<file path="src/rtl/hazard_pkg.sv">
// Package: hazard_pkg
// Shared types and constants for the pipeline hazard controller.
//   hazard_state_e  : controller state {RUN, MC_WAIT}
//   REG_ZERO        : architectural zero register index (never a hazard source)
//   mc_lat_legal()  : elaboration-time range check for the multicycle EX latency
package hazard_pkg;

    typedef enum logic {
        RUN     = 1'b0,
        MC_WAIT = 1'b1
    } hazard_state_e;

    localparam int REG_ZERO   = 0;
    localparam int MC_LAT_MIN = 2;
    localparam int MC_LAT_MAX = 15;

    function automatic bit mc_lat_legal(input int lat);
        return (lat >= MC_LAT_MIN) && (lat <= MC_LAT_MAX);
    endfunction

endpackage

</file>
<file path="src/rtl/hazard_perf_cnt.sv">
// Module: hazard_perf_cnt
// Pair of saturating event counters for hazard statistics.
// Ports:
//   clk          in   clock, rising edge
//   reset        in   asynchronous, active-high; clears both counters
//   stall_inc    in   count one stall cycle
//   flush_inc    in   count one flush event
//   stall_cycles out  CNT_W stall-cycle count, holds at all-ones
//   flush_events out  CNT_W flush-event count, holds at all-ones
module hazard_perf_cnt #(
    parameter int CNT_W = 32
) (
    input  logic             clk,
    input  logic             reset,
    input  logic             stall_inc,
    input  logic             flush_inc,
    output logic [CNT_W-1:0] stall_cycles,
    output logic [CNT_W-1:0] flush_events
);

    always_ff @(posedge clk or posedge reset) begin
        if (reset) begin
            stall_cycles <= '0;
            flush_events <= '0;
        end else begin
            if (stall_inc && (stall_cycles != '1)) begin
                stall_cycles <= stall_cycles + CNT_W'(1);
            end
            if (flush_inc && (flush_events != '1)) begin
                flush_events <= flush_events + CNT_W'(1);
            end
        end
    end

endmodule

</file>
<file path="src/rtl/hazard_ctrl_unit.sv">
// Module: hazard_ctrl_unit
// Pipeline hazard controller beside the ID stage. Generates PC / IF/ID write
// enables and IF/ID, ID/EX flush/hold controls for load-use stalls, taken-branch
// flushes and multicycle (mult/div) EX occupancy. Outputs are combinational from
// the current state and inputs.
// Optional feature: define HAZ_PERF_EN to add saturating performance counters.
// Ports:
//   clk, reset        clock (rising edge), asynchronous active-high reset
//   id_rs, id_rt      source register indices of the instruction in ID
//   id_uses_rt        ID instruction reads rt
//   id_mc_op          ID instruction is a multicycle EX op
//   idex_mem_to_reg   instruction in EX is a load
//   idex_rt           destination of the load in EX
//   ex_branch_taken   EX resolved a taken branch/jump
//   pc_write          PC update enable
//   ifid_write        IF/ID update enable
//   ifid_flush        IF/ID clear to NOP
//   idex_flush        ID/EX clear to bubble
//   idex_hold         ID/EX retains contents
//   ex_busy           multicycle op in progress
//   stall_cycles      (HAZ_PERF_EN) cycles with pc_write low
//   flush_events      (HAZ_PERF_EN) cycles with ifid_flush high
module hazard_ctrl_unit
    import hazard_pkg::*;
#(
    parameter int REG_W  = 5,
    parameter int MC_LAT = 4,
    parameter int CNT_W  = 32
) (
    input  logic             clk,
    input  logic             reset,
    input  logic [REG_W-1:0] id_rs,
    input  logic [REG_W-1:0] id_rt,
    input  logic             id_uses_rt,
    input  logic             id_mc_op,
    input  logic             idex_mem_to_reg,
    input  logic [REG_W-1:0] idex_rt,
    input  logic             ex_branch_taken,
    output logic             pc_write,
    output logic             ifid_write,
    output logic             ifid_flush,
    output logic             idex_flush,
    output logic             idex_hold,
    output logic             ex_busy
`ifdef HAZ_PERF_EN
    ,
    output logic [CNT_W-1:0] stall_cycles,
    output logic [CNT_W-1:0] flush_events
`endif
);

    localparam int MC_CNT_W = $clog2(MC_LAT);

    if (!mc_lat_legal(MC_LAT)) begin : g_bad_mc_lat
        $error("hazard_ctrl_unit: MC_LAT must lie in 2..15");
    end
    if (CNT_W < 1) begin : g_bad_cnt_w
        $error("hazard_ctrl_unit: CNT_W must be at least 1");
    end

    hazard_state_e       state, state_nxt;
    logic [MC_CNT_W-1:0] mc_cnt, mc_cnt_nxt;
    logic                load_use;

    // The load's destination must be a real register and match a source the
    // ID instruction actually reads; rt only counts when the op reads it.
    assign load_use = idex_mem_to_reg
                   && (idex_rt != REG_W'(REG_ZERO))
                   && ((idex_rt == id_rs) || (id_uses_rt && (idex_rt == id_rt)));

    // NOTE: asynchronous reset with non-blocking updates; a reset mid-MC_WAIT
    // drops straight back to RUN without waiting for an edge.
    always_ff @(posedge clk or posedge reset) begin
        if (reset) begin
            state  <= RUN;
            mc_cnt <= '0;
        end else begin
            state  <= state_nxt;
            mc_cnt <= mc_cnt_nxt;
        end
    end

    // NOTE: every output and next-state value is defaulted first so no path
    // through the case can leave a signal unassigned and infer a latch.
    always_comb begin
        state_nxt  = state;
        mc_cnt_nxt = mc_cnt;
        pc_write   = 1'b1;
        ifid_write = 1'b1;
        ifid_flush = 1'b0;
        idex_flush = 1'b0;
        idex_hold  = 1'b0;
        ex_busy    = 1'b0;

        unique case (state)
            RUN: begin
                if (ex_branch_taken) begin
                    // Wrong-path instructions in IF/ID and ID are squashed;
                    // the front end keeps fetching from the branch target.
                    ifid_flush = 1'b1;
                    idex_flush = 1'b1;
                end else if (load_use) begin
                    // One bubble: the load leaves EX next cycle, clearing the hazard.
                    pc_write   = 1'b0;
                    ifid_write = 1'b0;
                    idex_flush = 1'b1;
                end else if (id_mc_op) begin
                    // The mc op enters EX at this edge; it occupies EX for
                    // MC_LAT cycles, the first of which is this entry edge.
                    state_nxt  = MC_WAIT;
                    mc_cnt_nxt = MC_CNT_W'(MC_LAT - 1);
                end
            end

            MC_WAIT: begin
                // EX is holding the mc op, so no load or branch can be in EX.
                pc_write   = 1'b0;
                ifid_write = 1'b0;
                idex_hold  = 1'b1;
                ex_busy    = 1'b1;
                mc_cnt_nxt = mc_cnt - MC_CNT_W'(1);
                if (mc_cnt == MC_CNT_W'(1)) begin
                    state_nxt = RUN;
                end
            end

            default: begin
                state_nxt  = RUN;
                mc_cnt_nxt = '0;
            end
        endcase
    end

`ifdef HAZ_PERF_EN
    hazard_perf_cnt #(
        .CNT_W (CNT_W)
    ) u_perf (
        .clk          (clk),
        .reset        (reset),
        .stall_inc    (~pc_write),
        .flush_inc    (ifid_flush),
        .stall_cycles (stall_cycles),
        .flush_events (flush_events)
    );
`endif

endmodule

</file>
<file path="config.mk">
export PLATFORM = ihp-sg13g2
export DESIGN_NAME = hazard_ctrl_unit
export DESIGN_NICKNAME = d
export VERILOG_FILES = /design/src/rtl/hazard_pkg.sv /design/src/rtl/hazard_perf_cnt.sv /design/src/rtl/hazard_ctrl_unit.sv
export SDC_FILE = /design/constraint.sdc
export NUM_CORES = 1
export LEC_CHECK = 0
export ABC_AREA = 1
export BUFFER_PORTS_ARGS = -buffer_cell sg13g2_buf_2
export CELL_PAD_IN_SITES_DETAIL_PLACEMENT = 0
export CELL_PAD_IN_SITES_GLOBAL_PLACEMENT = 1
export CORE_AREA = 22 22 85 88
export CTS_CLUSTER_DIAMETER = 200
export DETAILED_ROUTE_END_ITERATION = 16
export DIE_AREA = 0 0 107 110
export GPL_ROUTABILITY_DRIVEN = 0
export PLACE_DENSITY = 0.48
export SYNTH_ARGS = -nofsm -noshare
export SYNTH_HDL_FRONTEND = slang
export SYNTH_SLANG_ARGS = --single-unit
</file>
<file path="constraint.sdc">
create_clock -name clk -period 1.3 [get_ports clk]
set_input_delay 0.065 -clock clk [delete_from_list [all_inputs] [get_ports clk]]
set_output_delay 0.065 -clock clk [all_outputs]
set_load 0.02 [all_outputs]
</file>
==> metrics.cfg, run 1 <==
[timing]
fmax_mhz = 1190
fin_crit_sh_pct = 64.5
setup_viol = 0
slew_viol_final = 0
tightest_slew_ns = 0.145
period_minus_slack_ns = 0.839
hold_viol = 0
fin_skew_ns = 0.00335
setup_ws_ns = 0.461
relSlewSlack_pct = 94.2
drv_fanout = 0
fin_tns_setup_ns = 0
grt_setup_unrepaired = no

[floorplan]
die-area_mm2 = 0.0118
initial_core_util_pct = 15.6
core_area_mm2 = 0.00404
io_pins = 27
taps = 0
dieHeight_um = 110
die_x_um = 107
rows = 17

[power_and_ir_drop]
leakage_nw = 198
ir_drop_uv = 3200
powerDensity_mw_per_mm2 = 633

[clock_tree]
insertion_delay_ns = 0.13
cts_hold_buf = 0
postCtsSetupBuffers = 0
cts_buffer_depth = 2
cts_buffers = 3
cts_tree = done
path_clk_slew_ns = 0.03
h-tree-depth = 1
root_buffer = buf_2
post_cts_resized = 0
clkSinkCount = 3

[critical_path]
r2r_cells = 5
start_kind = primary input
critical_path.max_fanout = 4
endpoint_kind = output port
r2r-start = state
required_ns = 1.24
crit_path_start = idex_rt[0]
worstReg2RegEnd = mc_cnt[1]
r2r_slack_ns = 0.54
worstSetupPathType = primary input to output port
crit_arrival_ns = 0.77

[synthesis]
synthesis.area_um2 = 630
synth_top_area_share_pct = 23.3
synth_seq_cells = 3
ys_types = 18
synth_nets = 79
synth_seq_area_share_pct = 23.3
syn_inst = 58
synthTopCellsByArea = dfrbpq_1, nand2_1, xnor2_1
synth.avg_cell_area_um2 = 10.9
synth_top_area_cell = dfrbpq_1
synth_top_flop_cell = dfrbpq_1
ys_warn_count = 1

[outcome]
status = finished, final reports clean

[route]
postRouteAntennaNets = 0
remaining_drc_errors = 0
drt_wl_total_um = 1780
route.vias.total = 390
drt_pass1_iterations = 4
routedWlPerCell_um = 20.7
vias_per_cell = 4.53
drt_iter0_markers = 4

[place]
io_buffers = 26
dp_slack_ns = 0.370
dp_hpwl_um = 1640

[grt]
grt_pass1_vias = 438
grt_usage_pct = 2.18
antenna_found_initial = 0
grt_start_max_net_pins = 7
grt_pass1_wl_um = 2690
grt-ovfl-total = 0

[layout]
area_growth_pct = 40.3
diodes = 0
nNetsFinal = 108
drive_gt1_share_pct = 37.2
fill_cells = 312
final_util_pct = 21.9

[worst_hold_path]
min_path_type = primary input to asynchronous set/reset pin

[run]
cap_violations = 0

[worst max-delay path, cell delays in order]
cell and delay [ns]:
buf_2 0.08, xnor2_1 0.09, nand2_1 0.05, nor2_1 0.06, nand2_1 0.07, nand2_2 0.04, nand3_1 0.14, nand2_1 0.07
buf_2 0.11
[routing by layer]
| layer | vias to the layer above | track usage, % | routed length, um |
|---|---|---|---|
| Metal3 | 4 | 2.77 | 640 |
| Metal1 | 235 | - | - |
| Metal2 | 151 | 6.37 | 1110 |
| Metal5 | - | 0 | 0 |
| Metal4 | 0 | 0 | 26 |
[cell usage after synthesis, types with 2 or more instances]
cell type / number
buf_1: 2
dfrbpq_1: 3
inv_1: 9
nand2_1: 13
nand2_2: 2
nand2b_1: 4
nand3_1: 4
nand4_1: 2
nor2_1: 5
xnor2_1: 5
xor2_1: 2
[cell families (layout without fill, tap and decap cells)]
kind of cell           count (synthesis)  after routing  share of synthesized area (%)
AND/OR/NAND/NOR                       34             34                           45.8
buffers and inverters                 11             39                           10.1
XOR/XNOR                               7              7                           16.1
AO/OA/AOI/OAI                          3              3                           4.61
flip-flops                             3              3                           23.3
[power breakdown]
| part | internal [mW] | total (mW) | switching (mW) |
|---|---|---|---|
| clock | 0.0472 | 0.0756 | 0.0282 |
| combinational | 0.115 | 0.269 | 0.155 |
| sequential | 0.190 | 0.214 | 0.0243 |
| total | 0.352 | 0.559 | 0.207 |
[state kept, by name, indices dropped and copies added, names as in the netlist]
signal,count
state,1
mc_cnt,2
[cell type report]
type | count | area [um2] | share of cell area (%)
Sequential cell | 3 | 147 | 16.6
Inverter | 9 | 49.0 | 5.54
Clock inverter | 1 | 5.44 | 0.616
Timing Repair Buffer | 26 | 236 | 26.7
Clock buffer | 3 | 27.2 | 3.08
Multi-Input combinational cell | 44 | 419 | 47.4
[worst max-delay path by stage]
stage,endpoint
after floorplan,mc_cnt[0]
after global placement,mc_cnt[1]
after detailed placement,mc_cnt[1]
after CTS,idex_flush
after global routing,idex_flush
final,idex_flush
[stage by stage]
| step | std cells | total power, mW | hold slack (ns) | instance area (um2) |
|---|---|---|---|---|
| after floorplan | 58 | 0.388 | 0.235 | 630 |
| after global placement | 82 | 0.494 | 0.283 | 851 |
| after detailed placement | 82 | 0.491 | 0.286 | 851 |
| after CTS | 86 | 0.569 | 0.185 | 884 |
| after global routing | 86 | 0.608 | 0.191 | 884 |
| final | 86 | 0.559 | 0.179 | 884 |
[cell usage in the layout (no fill, tap or decap)]
cell type / instances
nand2_1: 13
nand4_1: 2
nand2_2: 2
and2_1: 1
inv_1: 10
a22oi_1: 1
a21oi_1: 1
nand2b_1: 4
nor2_1: 5
o21ai_1: 1
nor2b_1: 1
nor2b_2: 1
buf_2: 29
nor4_1: 1
xor2_1: 2
xnor2_1: 5
nand3_1: 4
dfrbpq_1: 3
Power figures use the tool's default switching activity.
==> inputs of run 2 (changes only) <==
==> constraint.sdc (replaced) <==
create_clock -name clk -period 0.8 [get_ports clk]
set_input_delay 0.04 -clock clk [delete_from_list [all_inputs] [get_ports clk]]
set_output_delay 0.04 -clock clk [all_outputs]
set_load 0.02 [all_outputs]
==> metrics.cfg, run 2 (same netlist as run 1, synthesis figures left out) <==
[outcome]
status = finished, final reports clean

[grt]
grt-ovfl-total = 0
grt_busiest_layer = Metal2
grt_start_max_net_pins = 7
grt_pass1_wl_um = 2680
grt_pass1_vias = 452
grt_use_metal3_pct = 2.99
grt_use_metal4_pct = 0
antenna_found_initial = 0
grt_usage_pct = 2.26
metal2_usage_pct = 6.41

[clock_tree]
cts_hold_buf = 0
path_clk_slew_ns = 0.03
root_buffer = buf_2
insertion_delay_ns = 0.13
cts_buffers = 3
cts_buffer_depth = 2
h-tree-depth = 1
clkSinkCount = 3
cts_tree = done

[layout]
diodes = 0
final_util_pct = 26.4
area_growth_pct = 69.2
largest_reg_flops = 2
final_common_cell = buf_2
regMostFlops = mc_cnt
mostFrequentLayoutCells = buf_2, nand2_1, inv_1, buf_8, xnor2_1
reg.largest.list = mc_cnt x2, state x1
drive_gt1_share_pct = 44.0
nNetsFinal = 113
final_cells = 91

[place]
dpl.cell_count = 85
io_buffers = 26
dp_hpwl_um = 1650

[timing]
slew_viol_final = 0
period_minus_slack_ns = 0.757
drv_fanout = 0
setup_viol = 0
grt_setup_unrepaired = yes
fin_skew_ns = 0.000940
fin_crit_sh_pct = 94.7
tightest_slew_ns = 0.129
hold_viol = 0
relSlewSlack_pct = 94.9
fmax_mhz = 1320

[floorplan]
rows = 17
initial_core_util_pct = 15.6
io_pins = 27
die-area_mm2 = 0.0118
die_x_um = 107
core_area_mm2 = 0.00404
taps = 0
dieHeight_um = 110

[power_and_ir_drop]
ir_drop_uv = 2180
powerDensity_mw_per_mm2 = 920
leakage_nw = 190
finalPower_mw = 0.979

[critical_path]
critical_path.max_fanout = 2
worstReg2RegEnd = mc_cnt[1]
r2r_slack_ns = 0.07
required_ns = 0.76
endpoint_kind = output port
start_kind = primary input
crit_arrival_ns = 0.72
r2r-start = state
worstSetupPathType = primary input to output port
r2r_cells = 6

[route]
drt_pass1_iterations = 4
routedWlPerCell_um = 21.0
drt_iter0_markers = 15
postRouteAntennaNets = 0
route.vias.total = 415
drt_wl_total_um = 1910
vias_per_cell = 4.56
remaining_drc_errors = 0

[worst_hold_path]
min_path_type = primary input to asynchronous set/reset pin

[run]
cap_violations = 0

run 2: layout make-up:
type,count,area [um2]
clock inverter,1,5.44
inverter,9,52.6
clock buffer,3,27.2
sequential,3,149
timing repair buffer,31,397
fill,304,2980
multi-input combinational,44,434
run 2: through the flow:
| step | hold slack, ns | instance area, um2 | TNS [ns] | worst slack [ns] |
|---|---|---|---|---|
| 2_1_floorplan | 0.174 | 633 | 0 | 0.0319 |
| 3_3_place_gp | 0.289 | 878 | -0.144 | -0.0551 |
| 3_5_place_dp | 0.293 | 878 | -0.154 | -0.0609 |
| 4_1_cts | 0.149 | 971 | 0 | 0.00189 |
| 5_1_grt | 0.148 | 1070 | -0.205 | -0.0494 |
| 6_report | 0.150 | 1070 | 0 | 0.0426 |
run 2: where the power goes:
group	internal [mW]	switching [mW]	total [mW]
combinational	0.238	0.263	0.501
sequential	0.314	0.0410	0.355
clock	0.0767	0.0465	0.123
total	0.629	0.351	0.979
run 2: worst max-delay path: stages:
cell     delay (ns)
buf_2          0.06
xnor2_1        0.08
nand2_1        0.06
nor2_1         0.07
nand2_1        0.07
nand2_2        0.04
buf_1          0.06
nand3_1        0.06
and2_1         0.09
buf_2          0.10
run 2: worst max path at each step:
stage                     startpoint          to  slack, ns  depth (start not counted)
after global routing      idex_rt[3]  idex_flush      -0.05                         10
after floorplan                state   mc_cnt[0]       0.03                          5
after detailed placement  idex_rt[0]   mc_cnt[1]      -0.06                         10
after global placement    idex_rt[0]   mc_cnt[1]      -0.06                         10
final                       id_rt[4]    pc_write       0.04                         10
after CTS                   id_rt[0]  idex_flush      0.002                         10
run 2: routing by layer:
layer / vias up / wire length (um)
Metal2: 170 / 1240
Metal4: 0 / 0
Metal1: 245 / -
Metal5: - / 0
Metal3: 0 / 671
run 2: what timing repair did:
action / CTS / global route
pin swaps: 9 / 8
resized for setup: 4 / 10
setup buffers: 2 / 0
endpoints found under the setup margin: 1 / 5
==> inputs of run 3 (changes only) <==
--- a/config.mk
+++ b/config.mk
@@ -9,10 +9,10 @@
 export BUFFER_PORTS_ARGS = -buffer_cell sg13g2_buf_2
 export CELL_PAD_IN_SITES_DETAIL_PLACEMENT = 0
 export CELL_PAD_IN_SITES_GLOBAL_PLACEMENT = 1
-export CORE_AREA = 22 22 85 88
+export CORE_AREA = 18 18 81 84
 export CTS_CLUSTER_DIAMETER = 200
 export DETAILED_ROUTE_END_ITERATION = 16
-export DIE_AREA = 0 0 107 110
+export DIE_AREA = 0 0 99 102
 export GPL_ROUTABILITY_DRIVEN = 0
 export PLACE_DENSITY = 0.48
 export SYNTH_ARGS = -nofsm -noshare
==> metrics.cfg, run 3 (same netlist as run 1, synthesis figures left out) <==
[critical_path]
r2r_cells = 5
worstSetupPathType = primary input to output port
r2r_slack_ns = 0.05
required_ns = 0.76
r2r-start = state
endpoint_kind = output port
worstReg2RegEnd = mc_cnt[0]
critical_path.max_fanout = 2
start_kind = primary input
crit_arrival_ns = 0.72

[layout]
fill_cells = 298
seq_area_um2 = 149
diodes = 0
nNetsFinal = 115
reg.largest.list = mc_cnt x2, state x1
final_util_pct = 27.5
final_common_cell = buf_2
area_growth_pct = 74.9
regMostFlops = mc_cnt
largest_reg_flops = 2
drive_gt1_share_pct = 48.4
multi_input_area_um2 = 452
mostFrequentLayoutCells = buf_2, nand2_1, inv_1, buf_8

[floorplan]
dieHeight_um = 102
taps = 0
rows = 17
die_x_um = 99
initial_core_util_pct = 15.7
io_pins = 27
core_area_mm2 = 0.00401
die-area_mm2 = 0.0101

[clock_tree]
h-tree-depth = 1
cts_tree = done
path_clk_slew_ns = 0.04
clkSinkCount = 3
insertion_delay_ns = 0.14
cts_buffer_depth = 2
root_buffer = buf_2
cts_hold_buf = 0
cts_buffers = 3

[worst_hold_path]
min_path_type = primary input to asynchronous set/reset pin

[grt]
grt_pass1_vias = 472
grt_start_max_net_pins = 7
metal2_usage_pct = 8.23
grt_busiest_layer = Metal2
grt-ovfl-total = 0
grt_use_metal3_pct = 3.38
antenna_found_initial = 0
grt_pass1_wl_um = 3010
grt_usage_pct = 2.77
grt_use_metal4_pct = 0

[power_and_ir_drop]
finalPower_mw = 0.998
leakage_nw = 187
powerDensity_mw_per_mm2 = 906
ir_drop_uv = 3010

[route]
drt_wl_total_um = 1900
remaining_drc_errors = 0
postRouteAntennaNets = 0
route.vias.total = 424
drt_iter0_markers = 24
vias_per_cell = 4.56
routedWlPerCell_um = 20.4
drt_pass1_iterations = 4

[place]
dp_hpwl_um = 1510
io_buffers = 26

[timing]
setup_viol = 0
tightest_slew_ns = 0.123
fin_skew_ns = 0.00710
grt_setup_unrepaired = yes
fmax_mhz = 1310
drv_fanout = 0
period_minus_slack_ns = 0.762
hold_viol = 0
fin_tns_setup_ns = 0
relSlewSlack_pct = 95.1
fin_crit_sh_pct = 95.3
slew_viol_final = 0

[run]
cap_violations = 0

[outcome]
status = finished, final reports clean

-- run 3: cell types whose count changed in the layout (fill, tap and decap cells not counted) --
cell,previous run,this run
buf_1,4,5
buf_2,23,24
inv_1,8,7
inv_2,2,3
nand2_1,11,10
nand2_2,4,5
nor2_1,3,2
nor2_2,2,3
nor4_1,1,0
nor4_2,0,1
-- run 3: report_power, final --
group	total [mW]	switching (mW)	internal (mW)
Sequential	0.360	0.0468	0.313
Combinational	0.505	0.263	0.242
Clock	0.132	0.0551	0.0770
-- run 3: layout make-up --
type                    count  area share (%)
flip-flops and latches      3            13.5
multi-input cells          44            41.0
clock inverters             1           0.494
inverters                   9            4.94
repair buffers             33            37.6
clock buffers               3            2.47
-- run 3: timing repair --
item | 4_1_cts | 5_1_grt
gates resized for setup | 7 | 13
setup buffers | 2 | 0
setup endpoints to repair | 3 | 6
pin swaps | 7 | 5
-- run 3: metrics by stage --
| step | cell area (um2) | hold slack [ns] | setup WS, ns | std cells |
|---|---|---|---|---|
| 2_1_floorplan | 633 | 0.174 | 0.0319 | 58 |
| 3_3_place_gp | 891 | 0.287 | -0.0752 | 87 |
| 3_5_place_dp | 891 | 0.283 | -0.0729 | 87 |
| 4_1_cts | 982 | 0.157 | 0.00346 | 93 |
| 5_1_grt | 1100 | 0.154 | -0.0844 | 93 |
| 6_report | 1100 | 0.156 | 0.0376 | 93 |
-- run 3: worst max-delay path by stage --
stage / startpoint / end / slack, ns / cells past startpoint
global placement: idex_rt[3] / mc_cnt[0] / -0.08 / 10
floorplan: state / mc_cnt[0] / 0.03 / 5
CTS: idex_rt[3] / idex_flush / 0.003 / 10
global route: idex_rt[3] / mc_cnt[0] / -0.08 / 11
detailed placement: idex_rt[0] / mc_cnt[0] / -0.07 / 10
finish: id_rt[0] / idex_flush / 0.04 / 10
-- run 3: worst max-delay path, cell delays in order --
cell and delay (ns):
buf_2 0.06, xnor2_1 0.08, nand2_1 0.08, nor2_2 0.07
nand2_2 0.06, nand2_2 0.03, nand3_1 0.09, buf_2 0.10
nand2_2 0.04, buf_8 0.08
-- run 3: per-layer routing --
metal / routed length [um] / up-vias
Metal5: 0 / -
Metal4: 27 / 0
Metal3: 574 / 4
Metal2: 1290 / 170
Metal1: - / 250
